$ cat config.mk
export PLATFORM = ihp-sg13g2
export DESIGN_NAME = adder_accumulator
export DESIGN_NICKNAME = d
export VERILOG_FILES = /design/src/rtl/adder_pkg.sv /design/src/rtl/ripple_carry_adder.sv /design/src/rtl/adder_accumulator.sv
export SDC_FILE = /design/constraint.sdc
export NUM_CORES = 1
export LEC_CHECK = 0
export ABC_AREA = 1
export BUFFER_PORTS_ARGS = -buffer_cell sg13g2_buf_2
export CAP_MARGIN = 10
export CORE_ASPECT_RATIO = 0.9
export CORE_MARGIN = 24
export CORE_UTILIZATION = 40
export DETAILED_ROUTE_END_ITERATION = 6
export PLACE_DENSITY = 0.64
export SETUP_SLACK_MARGIN = 0.15
export SLEW_MARGIN = 30
export SYNTH_ARGS = -nofsm -noshare
export SYNTH_HDL_FRONTEND = slang
export SYNTH_HIERARCHICAL = 1
export SYNTH_SLANG_ARGS = --single-unit
$ cat constraint.sdc
create_clock -name clk -period 3 [get_ports clk]
set_input_delay 0.6 -clock clk [delete_from_list [all_inputs] [get_ports clk]]
set_output_delay 0.6 -clock clk [all_outputs]
set_load 0.01 [all_outputs]
$ cat src/rtl/adder_pkg.sv
// Shared types and default sizes for the adder accumulator slice.
package adder_pkg;

  localparam int DEF_WIDTH   = 4;
  localparam int DEF_COUNT_W = 8;

  typedef enum logic [1:0] {
    ST_IDLE  = 2'd0,
    ST_ACCUM = 2'd1,
    ST_DONE  = 2'd2
  } state_t;

endpackage

$ cat src/rtl/ripple_carry_adder.sv
// Purely combinational WIDTH-bit ripple-carry adder built from a chain of full adders.
module ripple_carry_adder #(
  parameter int WIDTH = 4
) (
  input  logic [WIDTH-1:0] a,
  input  logic [WIDTH-1:0] b,
  input  logic             cin,
  output logic [WIDTH-1:0] sum,
  output logic             cout
);

  logic [WIDTH:0] carry;

  assign carry[0] = cin;

  for (genvar i = 0; i < WIDTH; i++) begin : g_fa
    assign sum[i]       = a[i] ^ b[i] ^ carry[i];
    assign carry[i + 1] = (a[i] & b[i]) | (a[i] & carry[i]) | (b[i] & carry[i]);
  end

  assign cout = carry[WIDTH];

endmodule

$ cat src/rtl/adder_accumulator.sv
// Frame accumulator around ripple_carry_adder: sums a beat stream, reports total/overflow/count.
// Define ACC_SATURATE_EN to clamp the accumulator at all-ones after the first carry-out.
module adder_accumulator
  import adder_pkg::*;
#(
  parameter int WIDTH   = DEF_WIDTH,
  parameter int COUNT_W = DEF_COUNT_W
) (
  input  logic               clk,
  input  logic               rst,
  input  logic               in_valid,
  output logic               in_ready,
  input  logic [WIDTH-1:0]   in_data,
  input  logic               in_last,
  output logic               out_valid,
  input  logic               out_ready,
  output logic [WIDTH-1:0]   out_sum,
  output logic               out_ovf,
  output logic [COUNT_W-1:0] out_count
);

  // Handshake: a beat moves on a rising edge where in_valid & in_ready;
  // a result moves on a rising edge where out_valid & out_ready.

  state_t             state;
  state_t             state_nxt;
  logic [WIDTH-1:0]   acc;
  logic               ovf;
  logic [COUNT_W-1:0] count;

  logic               accept;
  logic [WIDTH-1:0]   add_a;
  logic [WIDTH-1:0]   add_sum;
  logic               add_cout;

  assign in_ready  = !rst && (state == ST_IDLE || state == ST_ACCUM);
  assign out_valid = !rst && (state == ST_DONE);
  assign accept    = in_valid && in_ready;

  // The first beat of a frame starts from zero so no stale total leaks in.
  assign add_a = (state == ST_IDLE) ? '0 : acc;

  ripple_carry_adder #(.WIDTH(WIDTH)) u_adder (
    .a    (add_a),
    .b    (in_data),
    .cin  (1'b0),
    .sum  (add_sum),
    .cout (add_cout)
  );

  always_ff @(posedge clk) begin
    if (rst) state <= ST_IDLE;
    else     state <= state_nxt;
  end

  always_comb begin
    state_nxt = state;
    case (state)
      ST_IDLE, ST_ACCUM: begin
        if (accept) state_nxt = in_last ? ST_DONE : ST_ACCUM;
      end
      ST_DONE: begin
        if (out_valid && out_ready) state_nxt = ST_IDLE;
      end
      default: state_nxt = ST_IDLE;
    endcase
  end

  always_ff @(posedge clk) begin
    if (rst) begin
      acc   <= '0;
      ovf   <= 1'b0;
      count <= '0;
    end else if (accept) begin
      if (state == ST_IDLE) begin
        acc   <= add_sum;
        ovf   <= 1'b0;
        count <= COUNT_W'(1);
      end else begin
        // The counter sticks at all-ones on very long frames.
        if (count != '1) count <= count + COUNT_W'(1);
        ovf <= ovf | add_cout;
`ifdef ACC_SATURATE_EN
        if (ovf || add_cout) acc <= '1;
        else                 acc <= add_sum;
`else
        acc <= add_sum;
`endif
      end
    end
  end

  assign out_sum   = acc;
  assign out_ovf   = ovf;
  assign out_count = count;

endmodule

==> impl_metrics.yaml, run 1 <==
critical_path:
  critical_path_required_ns: 2.40
  worst_ep_arrival_time_ns: 0.90
  end_kind: "output pin"
  regToRegStartpoint: "state[0]"
  worst_r2r_path_depth: 12
  path_class: "input pin to output pin"
  critical_path.startpoint: "rst"
  worst_r2r_endpoint: "out_ovf"
  critical_path.startpoint_type: "input pin"
  timing.reg2reg.setup_slack_ns: 1.77
  critical_path.max_fanout: 7
clock_network:
  cts_num_sinks: 15
  cts_root_buffer: "sg13g2_buf_4"
  clkSlewWorstSetupHoldPaths_ns: 0.04
  clkLatencyLatePin_ns: 0.18
  post_cts_sizing: 0
  cts_inserted_buffers: 5
  cts-htree-levels: 2
  tritoncts: "done"
  cts_buffer_depth: 2
  cts_setup_buffers: 0
  hold_buffers: 0
power_and_ir_drop:
  power.static_leakage_uw: 0.134
  p_sw_share_pct: 18.8
  power_report.internal_total_uw: 369
  vdd.ir_drop.worst_mv: 2.08
  power_frac_clock_pct: 24.0
  switchingPower_uw: 85.7
  power.density_nw_per_um2: 209
  power_frac_comb_pct: 12.5
  seq_power_share_pct: 63.5
die:
  floorplan.die.width_um: 118
  die_area_sq_um: 13200
  fp.dieH_um: 111
  well_tap_count: 0
  initial_core_util_pct: 42.0
  placeableCoreArea_sq_um: 4240
  num_io_pins: 24
  num_rows: 16
layout:
  n_antenna_cell: 0
  most-common-layout-cells: "sg13g2_nand2_1 (34), sg13g2_buf_2 (23), sg13g2_inv_1 (20), sg13g2_dfrbpq_1 (15), sg13g2_tiehi (15)"
  postLayoutCoreUtil_pct: 51.3
  layout_stage_area_growth_over_the_synthesis_result_pct: 22.1
  post_route_cells_drive_above_1_share_pct: 20.4
  filler_cell_count: 267
  net_count_final: 196
  final_common_cell: "sg13g2_nand2_1"
timing:
  setup-tns-final_ns: 0
  setup_repair_after_global_routing_missed_its_margin: "no"
  drv_slew: 0
  final_critical_path_share_of_the_clock_period_pct: 49.9
  achievable_freq_mhz: 668
  setup_viol_count_final: 0
  timing_worst_slew_pin_value_ns: 0.280
  report.final.hold_viol_count: 0
  finalClockSkew_ns: 0.00176
  final_period_minus_worst_setup_slack_ns: 1.50
  maxSlewHeadroom_pct: 88.8
  final_critical_path_setup_slack_ns: 1.50
  number_of_max_fanout_violations_in_the_final_report: 0
grt:
  grt_start_max_net_pins: 9
  grt_util_all_layers_pct: 3.81
  grt_antenna_before_repair: 0
  vias_in_the_first_global_route: 959
  grt_pass1_wl_mm: 5.43
  grt.overflow.total: 0
drt:
  num_vias: 924
  routed_wire_length_per_instance_um: 17.8
  route.antenna.remaining_nets: 0
  drt-initial-drc-count: 40
  vias_per_cell: 4.97
  drt-pass1-iter-count: 4
  drc_errors: 0
  drt-total-wl_mm: 3.31
synth:
  yosys-mux-area-fraction_pct: 0
  postSynthRegisterBits: 15
  compound_gate_portion_of_the_synthesized_area_pct: 6.72
  post_synthesis_sequential_area_ratio_pct: 41.2
  yosys_warnings: 4
  synth_xor_area_share_pct: 1.63
  syn_inst: 142
  dominant_combinational_cell_family_by_area_after_synthesis: "simple AND/OR/NAND/NOR gates"
  syn-cell-area_sq_um: 1780
  post_synth_and_or_nand_nor_area_fraction_pct: 42.5
  synth.lib_cells_used.distinct: 24
  syn_area_per_cell_sq_um: 12.5
run:
  maxCapViolations: 0
min_path:
  min_path_cells: 2
  min_delay_worst_endpoint: "out_ovf"
  worst_hold_path_type: "register to register"
  holdCritStartpoint: "out_ovf"
place:
  portBuffers: 23
  dp_worst_setup_slack_ns: 1.38
  place_congestion: 0.494
  place_hpwl_mm: 2.68
status:
  run_status: "completed"
==> critical path, cell delays in order <==
cell,delay (ns)
sg13g2_buf_2,0.09
sg13g2_nor2_1,0.09
sg13g2_buf_2,0.11
==> Yosys cell counts (all sizes together) <==
library cell,number,share of area [%]
xor2,1,0.81
xnor2,1,0.81
nand2b,4,2.6
tiehi,1,0.41
nor2b,12,6.1
nand4,3,1.8
a22oi,1,0.61
tielo,1,0.41
or2,1,0.51
nand3,14,7.1
buf,2,0.92
inv,20,6.2
nor3,4,2.9
nand2,38,16
a21oi,6,3.1
o21ai,6,3.1
dfrbpq,15,41
nor2,12,5.1
==> power by group through the flow <==
| stage | Sequential [uW] | Combinational, uW | Clock, uW |
|---|---|---|---|
| final | 289 | 57.0 | 109 |
| after global routing | 290 | 65.3 | 125 |
| after floorplan | 292 | 37.0 | 0 |
| after detailed placement | 292 | 56.9 | 0 |
| after CTS | 289 | 57.2 | 113 |
| after global placement | 291 | 56.3 | 0 |
==> cell type report <==
| class | instances | area (sq um) | area share, % |
|---|---|---|---|
| Clock buffer | 5 | 72.6 | 3.34 |
| Clock inverter | 1 | 5.44 | 0.250 |
| Inverter | 20 | 111 | 5.09 |
| Multi-Input combinational cell | 103 | 905 | 41.6 |
| Sequential cell | 15 | 735 | 33.8 |
| Tie cell | 17 | 123 | 5.67 |
| Timing Repair Buffer | 25 | 223 | 10.3 |
==> flip-flops by register name, indices dropped and copies added, names as in the netlist <==
register,count
state,2
out_sum,4
out_count,8
out_ovf,1
==> worst max path at each step <==
stage                         to  cells past startpoint
CTS                     in_ready                      3
floorplan           out_count[6]                      6
detailed placement  out_count[6]                      6
finish                  in_ready                      3
global route        out_count[1]                      7
global placement    out_count[6]                      6
==> per-layer routing <==
metal   wire length [um]  share of wire [%]  vias up  GRT usage, %
Metal1                 -                  -      526             -
Metal2              1810                 55      386          9.47
Metal3              1460                 44       12          6.16
Metal4                35                1.1        0             0
Metal5                 0                  0        -             0
==> cells by family (layout without fill, tap and decap cells) <==
| logic type | Yosys count | after routing |
|---|---|---|
| buf+inv | 22 | 51 |
| flops | 15 | 15 |
| other cells | 2 | 17 |
| xor+xnor | 2 | 2 |
| compound gates | 13 | 13 |
| simple gates | 88 | 88 |
==> stage by stage <==
step	hold WS (ns)	total power (uW)	area [sq um]	cells
after floorplan	0.287	329	1890	157
after global placement	0.284	348	2100	180
after detailed placement	0.282	348	2100	180
after CTS	0.292	459	2180	186
after global routing	0.302	479	2180	186
final	0.289	455	2180	186
Power figures use the tool's default switching activity.
==> run 2: changes to the inputs <==
Settings changed: ABC_AREA 1 to 0.
Clock period 3 ns to 1.54 ns, I/O delays scaled along.
==> run 2 against run 1 <==
  * Global-route usage grew 0.20 points
  * Register-to-register slack lost 1.5 ns
  * Sequential power grew 93%
  * Worst hold slack lost 0.0039 ns
  * Sequential cell count is the same
  * Die area shrank 1.4%
  * Worst setup slack lost 1.3 ns
  * Utilization grew 4.6 points
  * Non-clock buffer count grew 9
==> impl_metrics.yaml, run 2 <==
status:
  run_status: "completed"
place:
  place_congestion: 0.484
  portBuffers: 23
  place_hpwl_mm: 2.90
layout:
  most-common-layout-cells: "sg13g2_buf_2 (29), sg13g2_nand2_1 (17), sg13g2_o21ai_1 (17), sg13g2_tiehi (15), sg13g2_dfrbpq_1 (13)"
  largest_reg_flops: 8
  net_count_final: 186
  n_antenna_cell: 0
  postLayoutCoreUtil_pct: 55.9
  layout_stage_area_growth_over_the_synthesis_result_pct: 26.0
  post_route_cells_drive_above_1_share_pct: 21.6
  final_common_cell: "sg13g2_buf_2"
synth:
  postSynthRegisterBits: 15
  ys_top_cells_by_count: "sg13g2_nand2_1 (17), sg13g2_o21ai_1 (17), sg13g2_dfrbpq_1 (15), sg13g2_a21oi_1 (11), sg13g2_nor2_1 (10)"
  syn_area_per_cell_sq_um: 14.4
  syn-cell-area_sq_um: 1740
  synth_area_leaders: "sg13g2_dfrbpq_1 (42%), sg13g2_o21ai_1 (8.9%), sg13g2_nand2_1 (7.1%)"
  yosys.area.top_type_share_pct: 42.3
  post-synth-top-area-cell: "sg13g2_dfrbpq_1"
  yosys_warnings: 4
  syn_inst: 121
  synth.lib_cells_used.distinct: 27
  post_synthesis_sequential_area_ratio_pct: 42.3
  synth-main-ff-cell: "sg13g2_dfrbpq_1"
clock_network:
  hold_buffers: 0
  cts_root_buffer: "sg13g2_buf_2"
  cts_buffer_depth: 2
  cts_inserted_buffers: 5
  cts_num_sinks: 15
  tritoncts: "done"
  clkSlewWorstSetupHoldPaths_ns: 0.05
  cts-htree-levels: 2
  clkLatencyLatePin_ns: 0.19
die:
  initial_core_util_pct: 44.4
  placeableCoreArea_sq_um: 3920
  well_tap_count: 0
  num_io_pins: 24
  die_area_sq_um: 13000
  floorplan.die.width_um: 117
  num_rows: 15
  fp.dieH_um: 111
critical_path:
  critical_path_required_ns: 1.59
  critical_path.startpoint_type: "register"
  critical_path.max_fanout: 6
  path_class: "register to register"
  critPathMostFrequentCell: "sg13g2_o21ai_1"
  crit_slowest_cell: "sg13g2_dfrbpq_2"
  critical_path.cell_chain: "or2_1, and2_2, o21ai_1, a21oi_2, o21ai_1, nand2_1, xnor2_1, nand2_1, o21ai_1"
  max_stage_delay_ns: 0.21
  worst_ep_arrival_time_ns: 1.35
  end_kind: "register"
drt:
  wl_metal2_mm: 2.02
  drc_errors: 0
  drt-initial-drc-count: 49
  routed_wire_length_per_instance_um: 20.6
  num_vias: 977
  drt-total-wl_mm: 3.62
  metal4_length_um: 108
  route.antenna.remaining_nets: 0
  drt-pass1-iter-count: 4
  route.metal3.wl_mm: 1.49
  vias_per_cell: 5.55
timing:
  final_period_minus_worst_setup_slack_ns: 1.29
  report.final.hold_viol_count: 0
  setup-tns-final_ns: 0
  number_of_max_fanout_violations_in_the_final_report: 0
  setup_repair_after_global_routing_missed_its_margin: "no"
  timing_worst_slew_pin_value_ns: 0.325
  finalClockSkew_ns: 0.00212
  final_critical_path_share_of_the_clock_period_pct: 83.9
  achievable_freq_mhz: 774
  maxSlewHeadroom_pct: 87.0
  setup_viol_count_final: 0
  drv_slew: 0
grt:
  grt_start_max_net_pins: 9
  vias_in_the_first_global_route: 945
  grt_pass1_wl_mm: 5.77
  grt_util_all_layers_pct: 4.01
  grt.overflow.total: 0
  grt_antenna_before_repair: 0
power_and_ir_drop:
  vdd.ir_drop.worst_mv: 2.60
  power.density_nw_per_um2: 373
  power.static_leakage_uw: 0.112
run:
  maxCapViolations: 0
min_path:
  worst_hold_path_type: "register to register"
[run 2: cell count changes in the layout (fill, tap and decap cells not counted), sizes merged, moves of 2 or more]
cell | previous run | this run
a21oi | 6 | 12
and2 | 0 | 6
and3 | 0 | 2
buf | 30 | 39
inv | 21 | 7
nand2 | 38 | 18
nand2b | 4 | 1
nand3 | 14 | 2
nand4 | 3 | 6
nor2b | 12 | 0
o21ai | 6 | 17
or2 | 1 | 3
tielo | 2 | 4
xnor2 | 1 | 7
[run 2: routing by layer]
| metal | part of all wire (%) | track usage [%] |
|---|---|---|
| Metal3 | 41 | 6.34 |
| Metal5 | 0.14 | 0 |
| Metal2 | 56 | 10.1 |
| Metal4 | 3.0 | 0 |
[run 2: metrics by stage]
step	std cells	setup WS [ns]	hold slack [ns]	power, uW	cell area (sq um)
after floorplan	138	0.299	0.287	626	1860
after CTS	169	0.187	0.289	815	2130
after global placement	163	0.227	0.289	662	2080
final	176	0.248	0.285	818	2190
after detailed placement	163	0.218	0.277	665	2080
after global routing	176	0.114	0.280	858	2190
[run 2: layout make-up]
class                           count  area [sq um]
Clock buffer                        5          45.4
Clock inverter                      1          5.44
Fill cell                         243          1730
Inverter                            6          32.7
Multi-Input combinational cell     96           940
Sequential cell                    15           738
Tie cell                           19           138
Timing Repair Buffer               34           290
[run 2: power by group]
| part | internal, uW | switching, uW | total [uW] |
|---|---|---|---|
| clock | 65.9 | 85.9 | 152 |
| combinational | 44.7 | 63.4 | 108 |
| sequential | 548 | 9.98 | 558 |
[run 2: repair_timing]
item | CTS | global route
setup buffers | 0 | 7
endpoints found under the setup margin | 0 | 2
gates resized for setup | 0 | 3
[run 2: worst paths after layout]
kind	to	depth (start not counted)	start	slack [ns]
max	out_sum[3]	9	state[0]	0.25
max reg2reg	out_sum[3]	9	state[0]	0.25
min reg2reg	out_ovf	2	out_ovf	0.28
min	out_ovf	2	out_ovf	0.28
[run 2: cells by family (layout without fill, tap and decap cells)]
logic type | count (synthesis) | in the layout | synth area share, %
AOI/OAI and AO/OA | 32 | 32 | 17.5
xor gates and xnor gates | 8 | 8 | 6.68
buffers and inverters | 8 | 46 | 2.92
DFF | 15 | 15 | 42.3
other | 2 | 19 | 0.835
and+or+nand+nor | 56 | 56 | 29.8
[run 2: worst max-delay path: cells and delay by family, from the launching register on]
family,cells,cell delay [ns]
compound gates,4,0.44
xor+xnor,1,0.09
flops,1,0.21
simple gates,4,0.41
==> run 3: changes to the inputs <==
Settings changed: ABC_AREA 0 to 1.
Clock period 1.54 ns to 1.3 ns, I/O delays scaled along.
==> run 3 against run 2 <==
  * Die area is 1.4% higher
  * Via count is 0.72% higher
  * Count of clock-buffer cells in the layout stayed put
  * Sequential power is 20% higher
  * Final area is 4.1% higher
  * Worst setup slack worse by 0.0047 ns
  * Register-to-register slack hardly changed
  * Clock skew is 0.0017 ns higher
  * Critical path type unchanged
  * Critical endpoint unchanged
  * Largest cell class unchanged
  * Largest power group unchanged
==> impl_metrics.yaml, run 3 (same netlist as run 1, synthesis figures left out) <==
grt:
  grtUsagemetal4_pct: 0
  grt_antenna_before_repair: 0
  grt_pass1_wl_mm: 5.62
  grt_util_all_layers_pct: 3.85
  vias_in_the_first_global_route: 956
  groute.layer.metal2.usage_pct: 9.72
  grt_util_metal3_pct: 6.11
  grt_most_used_layer: "Metal2"
  grt.overflow.total: 0
  grt_start_max_net_pins: 9
critical_path:
  critical_path.startpoint: "state[0]"
  timing.reg2reg.setup_slack_ns: 0.24
  critical_path_required_ns: 1.35
  critical_path.cell_chain: "nor2_2, nor2b_2, inv_2, nand2_2, nand3_1, nand2_1, nand3_1, nand2_1, nand2_1, nand2_1, inv_1, o21ai_1"
  crit_slowest_cell: "sg13g2_dfrbpq_2"
  setup.worst_path.end: "out_sum[3]"
  critPathMostFrequentCell: "sg13g2_nand2_1"
  worst_r2r_endpoint: "out_sum[3]"
  regToRegStartpoint: "state[0]"
  end_kind: "register"
  critical_path.startpoint_type: "register"
  path_class: "register to register"
  worst_r2r_path_depth: 12
  worst_ep_arrival_time_ns: 1.11
  max_stage_delay_ns: 0.21
  critical_path.max_fanout: 5
clock_network:
  cts-htree-levels: 2
  cts_root_buffer: "sg13g2_buf_4"
  cts_buffer_depth: 2
  cts_inserted_buffers: 5
  clkLatencyLatePin_ns: 0.18
  tritoncts: "done"
  clkSlewWorstSetupHoldPaths_ns: 0.04
  cts_num_sinks: 15
  hold_buffers: 0
run:
  maxCapViolations: 0
min_path:
  worst_hold_path_type: "register to register"
  min_path_cells: 2
drt:
  metal4_length_um: 47
  drt-initial-drc-count: 41
  route.antenna.remaining_nets: 0
  drt-total-wl_mm: 3.62
  drt-pass1-iter-count: 4
  routed_wire_length_per_instance_um: 18.3
  wl_metal2_mm: 2.01
  vias_per_cell: 4.97
  drc_errors: 0
  route.metal3.wl_mm: 1.57
  num_vias: 984
place:
  place_congestion: 0.506
  portBuffers: 23
  place_hpwl_mm: 2.89
timing:
  report.final.hold_viol_count: 0
  setup_viol_count_final: 0
  drv_slew: 0
  setup-tns-final_ns: 0
  timing_worst_slew_pin_value_ns: 0.229
  setup_repair_after_global_routing_missed_its_margin: "yes"
  final_period_minus_worst_setup_slack_ns: 1.06
  achievable_freq_mhz: 946
  final_critical_path_share_of_the_clock_period_pct: 81.3
  number_of_max_fanout_violations_in_the_final_report: 0
  maxSlewHeadroom_pct: 90.9
  finalClockSkew_ns: 0.00386
die:
  initial_core_util_pct: 42.0
  fp.dieH_um: 111
  num_io_pins: 24
  die_area_sq_um: 13200
  well_tap_count: 0
  num_rows: 16
  floorplan.die.width_um: 118
  placeableCoreArea_sq_um: 4240
layout:
  layout_stage_area_growth_over_the_synthesis_result_pct: 28.0
  net_count_final: 208
  largest_reg_flops: 8
  final_common_cell: "sg13g2_nand2_1"
  post_route_cells_drive_above_1_share_pct: 22.2
  n_antenna_cell: 0
  most-common-layout-cells: "sg13g2_nand2_1 (34), sg13g2_buf_2 (23), sg13g2_inv_1 (19), sg13g2_tiehi (15), sg13g2_nand3_1 (14)"
power_and_ir_drop:
  vdd.ir_drop.worst_mv: 4.86
  power.static_leakage_uw: 0.127
  power.density_nw_per_um2: 467
  design_power_total_uw: 1070
status:
  run_status: "completed"
[run 3: cell types whose count changed in the layout (fill, tap and decap cells not counted), moves of 3 or more]
cell            change
sg13g2_and2_1       -5
sg13g2_nand3_1     +12
sg13g2_buf_4        +6
sg13g2_nand4_1      -3
sg13g2_nor2b_1     +11
sg13g2_buf_1        +3
sg13g2_nand2_2      +3
sg13g2_inv_1       +12
sg13g2_nand2_1     +17
sg13g2_xnor2_1      -6
sg13g2_buf_2        -6
sg13g2_o21ai_1     -11
sg13g2_a21oi_1      -5
[run 3: area by class of cell]
cell class	count	area [sq um]
tie cells	17	123
flip-flops and latches	15	740
multi-input cells	103	909
repair buffers	37	318
clock inverters	1	5.44
clock buffers	5	72.6
fillers	273	1960
inverters	20	112
[run 3: worst max-delay path: cells and delay by family, from the launching register on]
kind                   cells  cell delay (ns)
buffers and inverters      2             0.07
AND/OR/NAND/NOR            9             0.58
AO/OA/AOI/OAI              1             0.08
flip-flops                 1             0.21
[run 3: through the flow]
| step | cells | area (sq um) | hold WS, ns | utilization (%) | worst slack, ns |
|---|---|---|---|---|---|
| after floorplan | 157 | 1890 | 0.287 | - | 0.278 |
| after global placement | 182 | 2120 | 0.275 | 50.0 | 0.153 |
| after detailed placement | 182 | 2120 | 0.277 | 50.0 | 0.121 |
| after CTS | 191 | 2220 | 0.286 | 52.4 | 0.138 |
| after global routing | 198 | 2280 | 0.285 | 53.8 | 0.115 |
| final | 198 | 2280 | 0.289 | 53.8 | 0.243 |
[run 3: how the worst min path moves through the flow]
stage,end,from,slack [ns]
2_1_floorplan,out_ovf,out_ovf,0.29
3_3_place_gp,out_ovf,out_ovf,0.27
3_5_place_dp,out_ovf,out_ovf,0.28
4_1_cts,out_ovf,out_ovf,0.29
5_1_grt,state[0],in_valid,0.29
6_report,out_ovf,out_ovf,0.29
[run 3: layer usage]
metal | share of wire [%] | vias up
Metal2 | 55 | 419
Metal3 | 43 | 12
Metal1 | - | 553
Metal5 | 0 | -
Metal4 | 1.3 | 0
[run 3: repair_timing]
item                                    4_1_cts  5_1_grt
gates resized for setup                       0        5
endpoints found under the hold margin         0        0
endpoints found under the setup margin        8        5
pin swaps                                     2        6
setup buffers                                 3        7
[run 3: report_power, final]
part	total, uW	internal (uW)	switching, uW
Clock	250	143	107
Sequential	668	655	13.5
Combinational	147	65.6	81.3
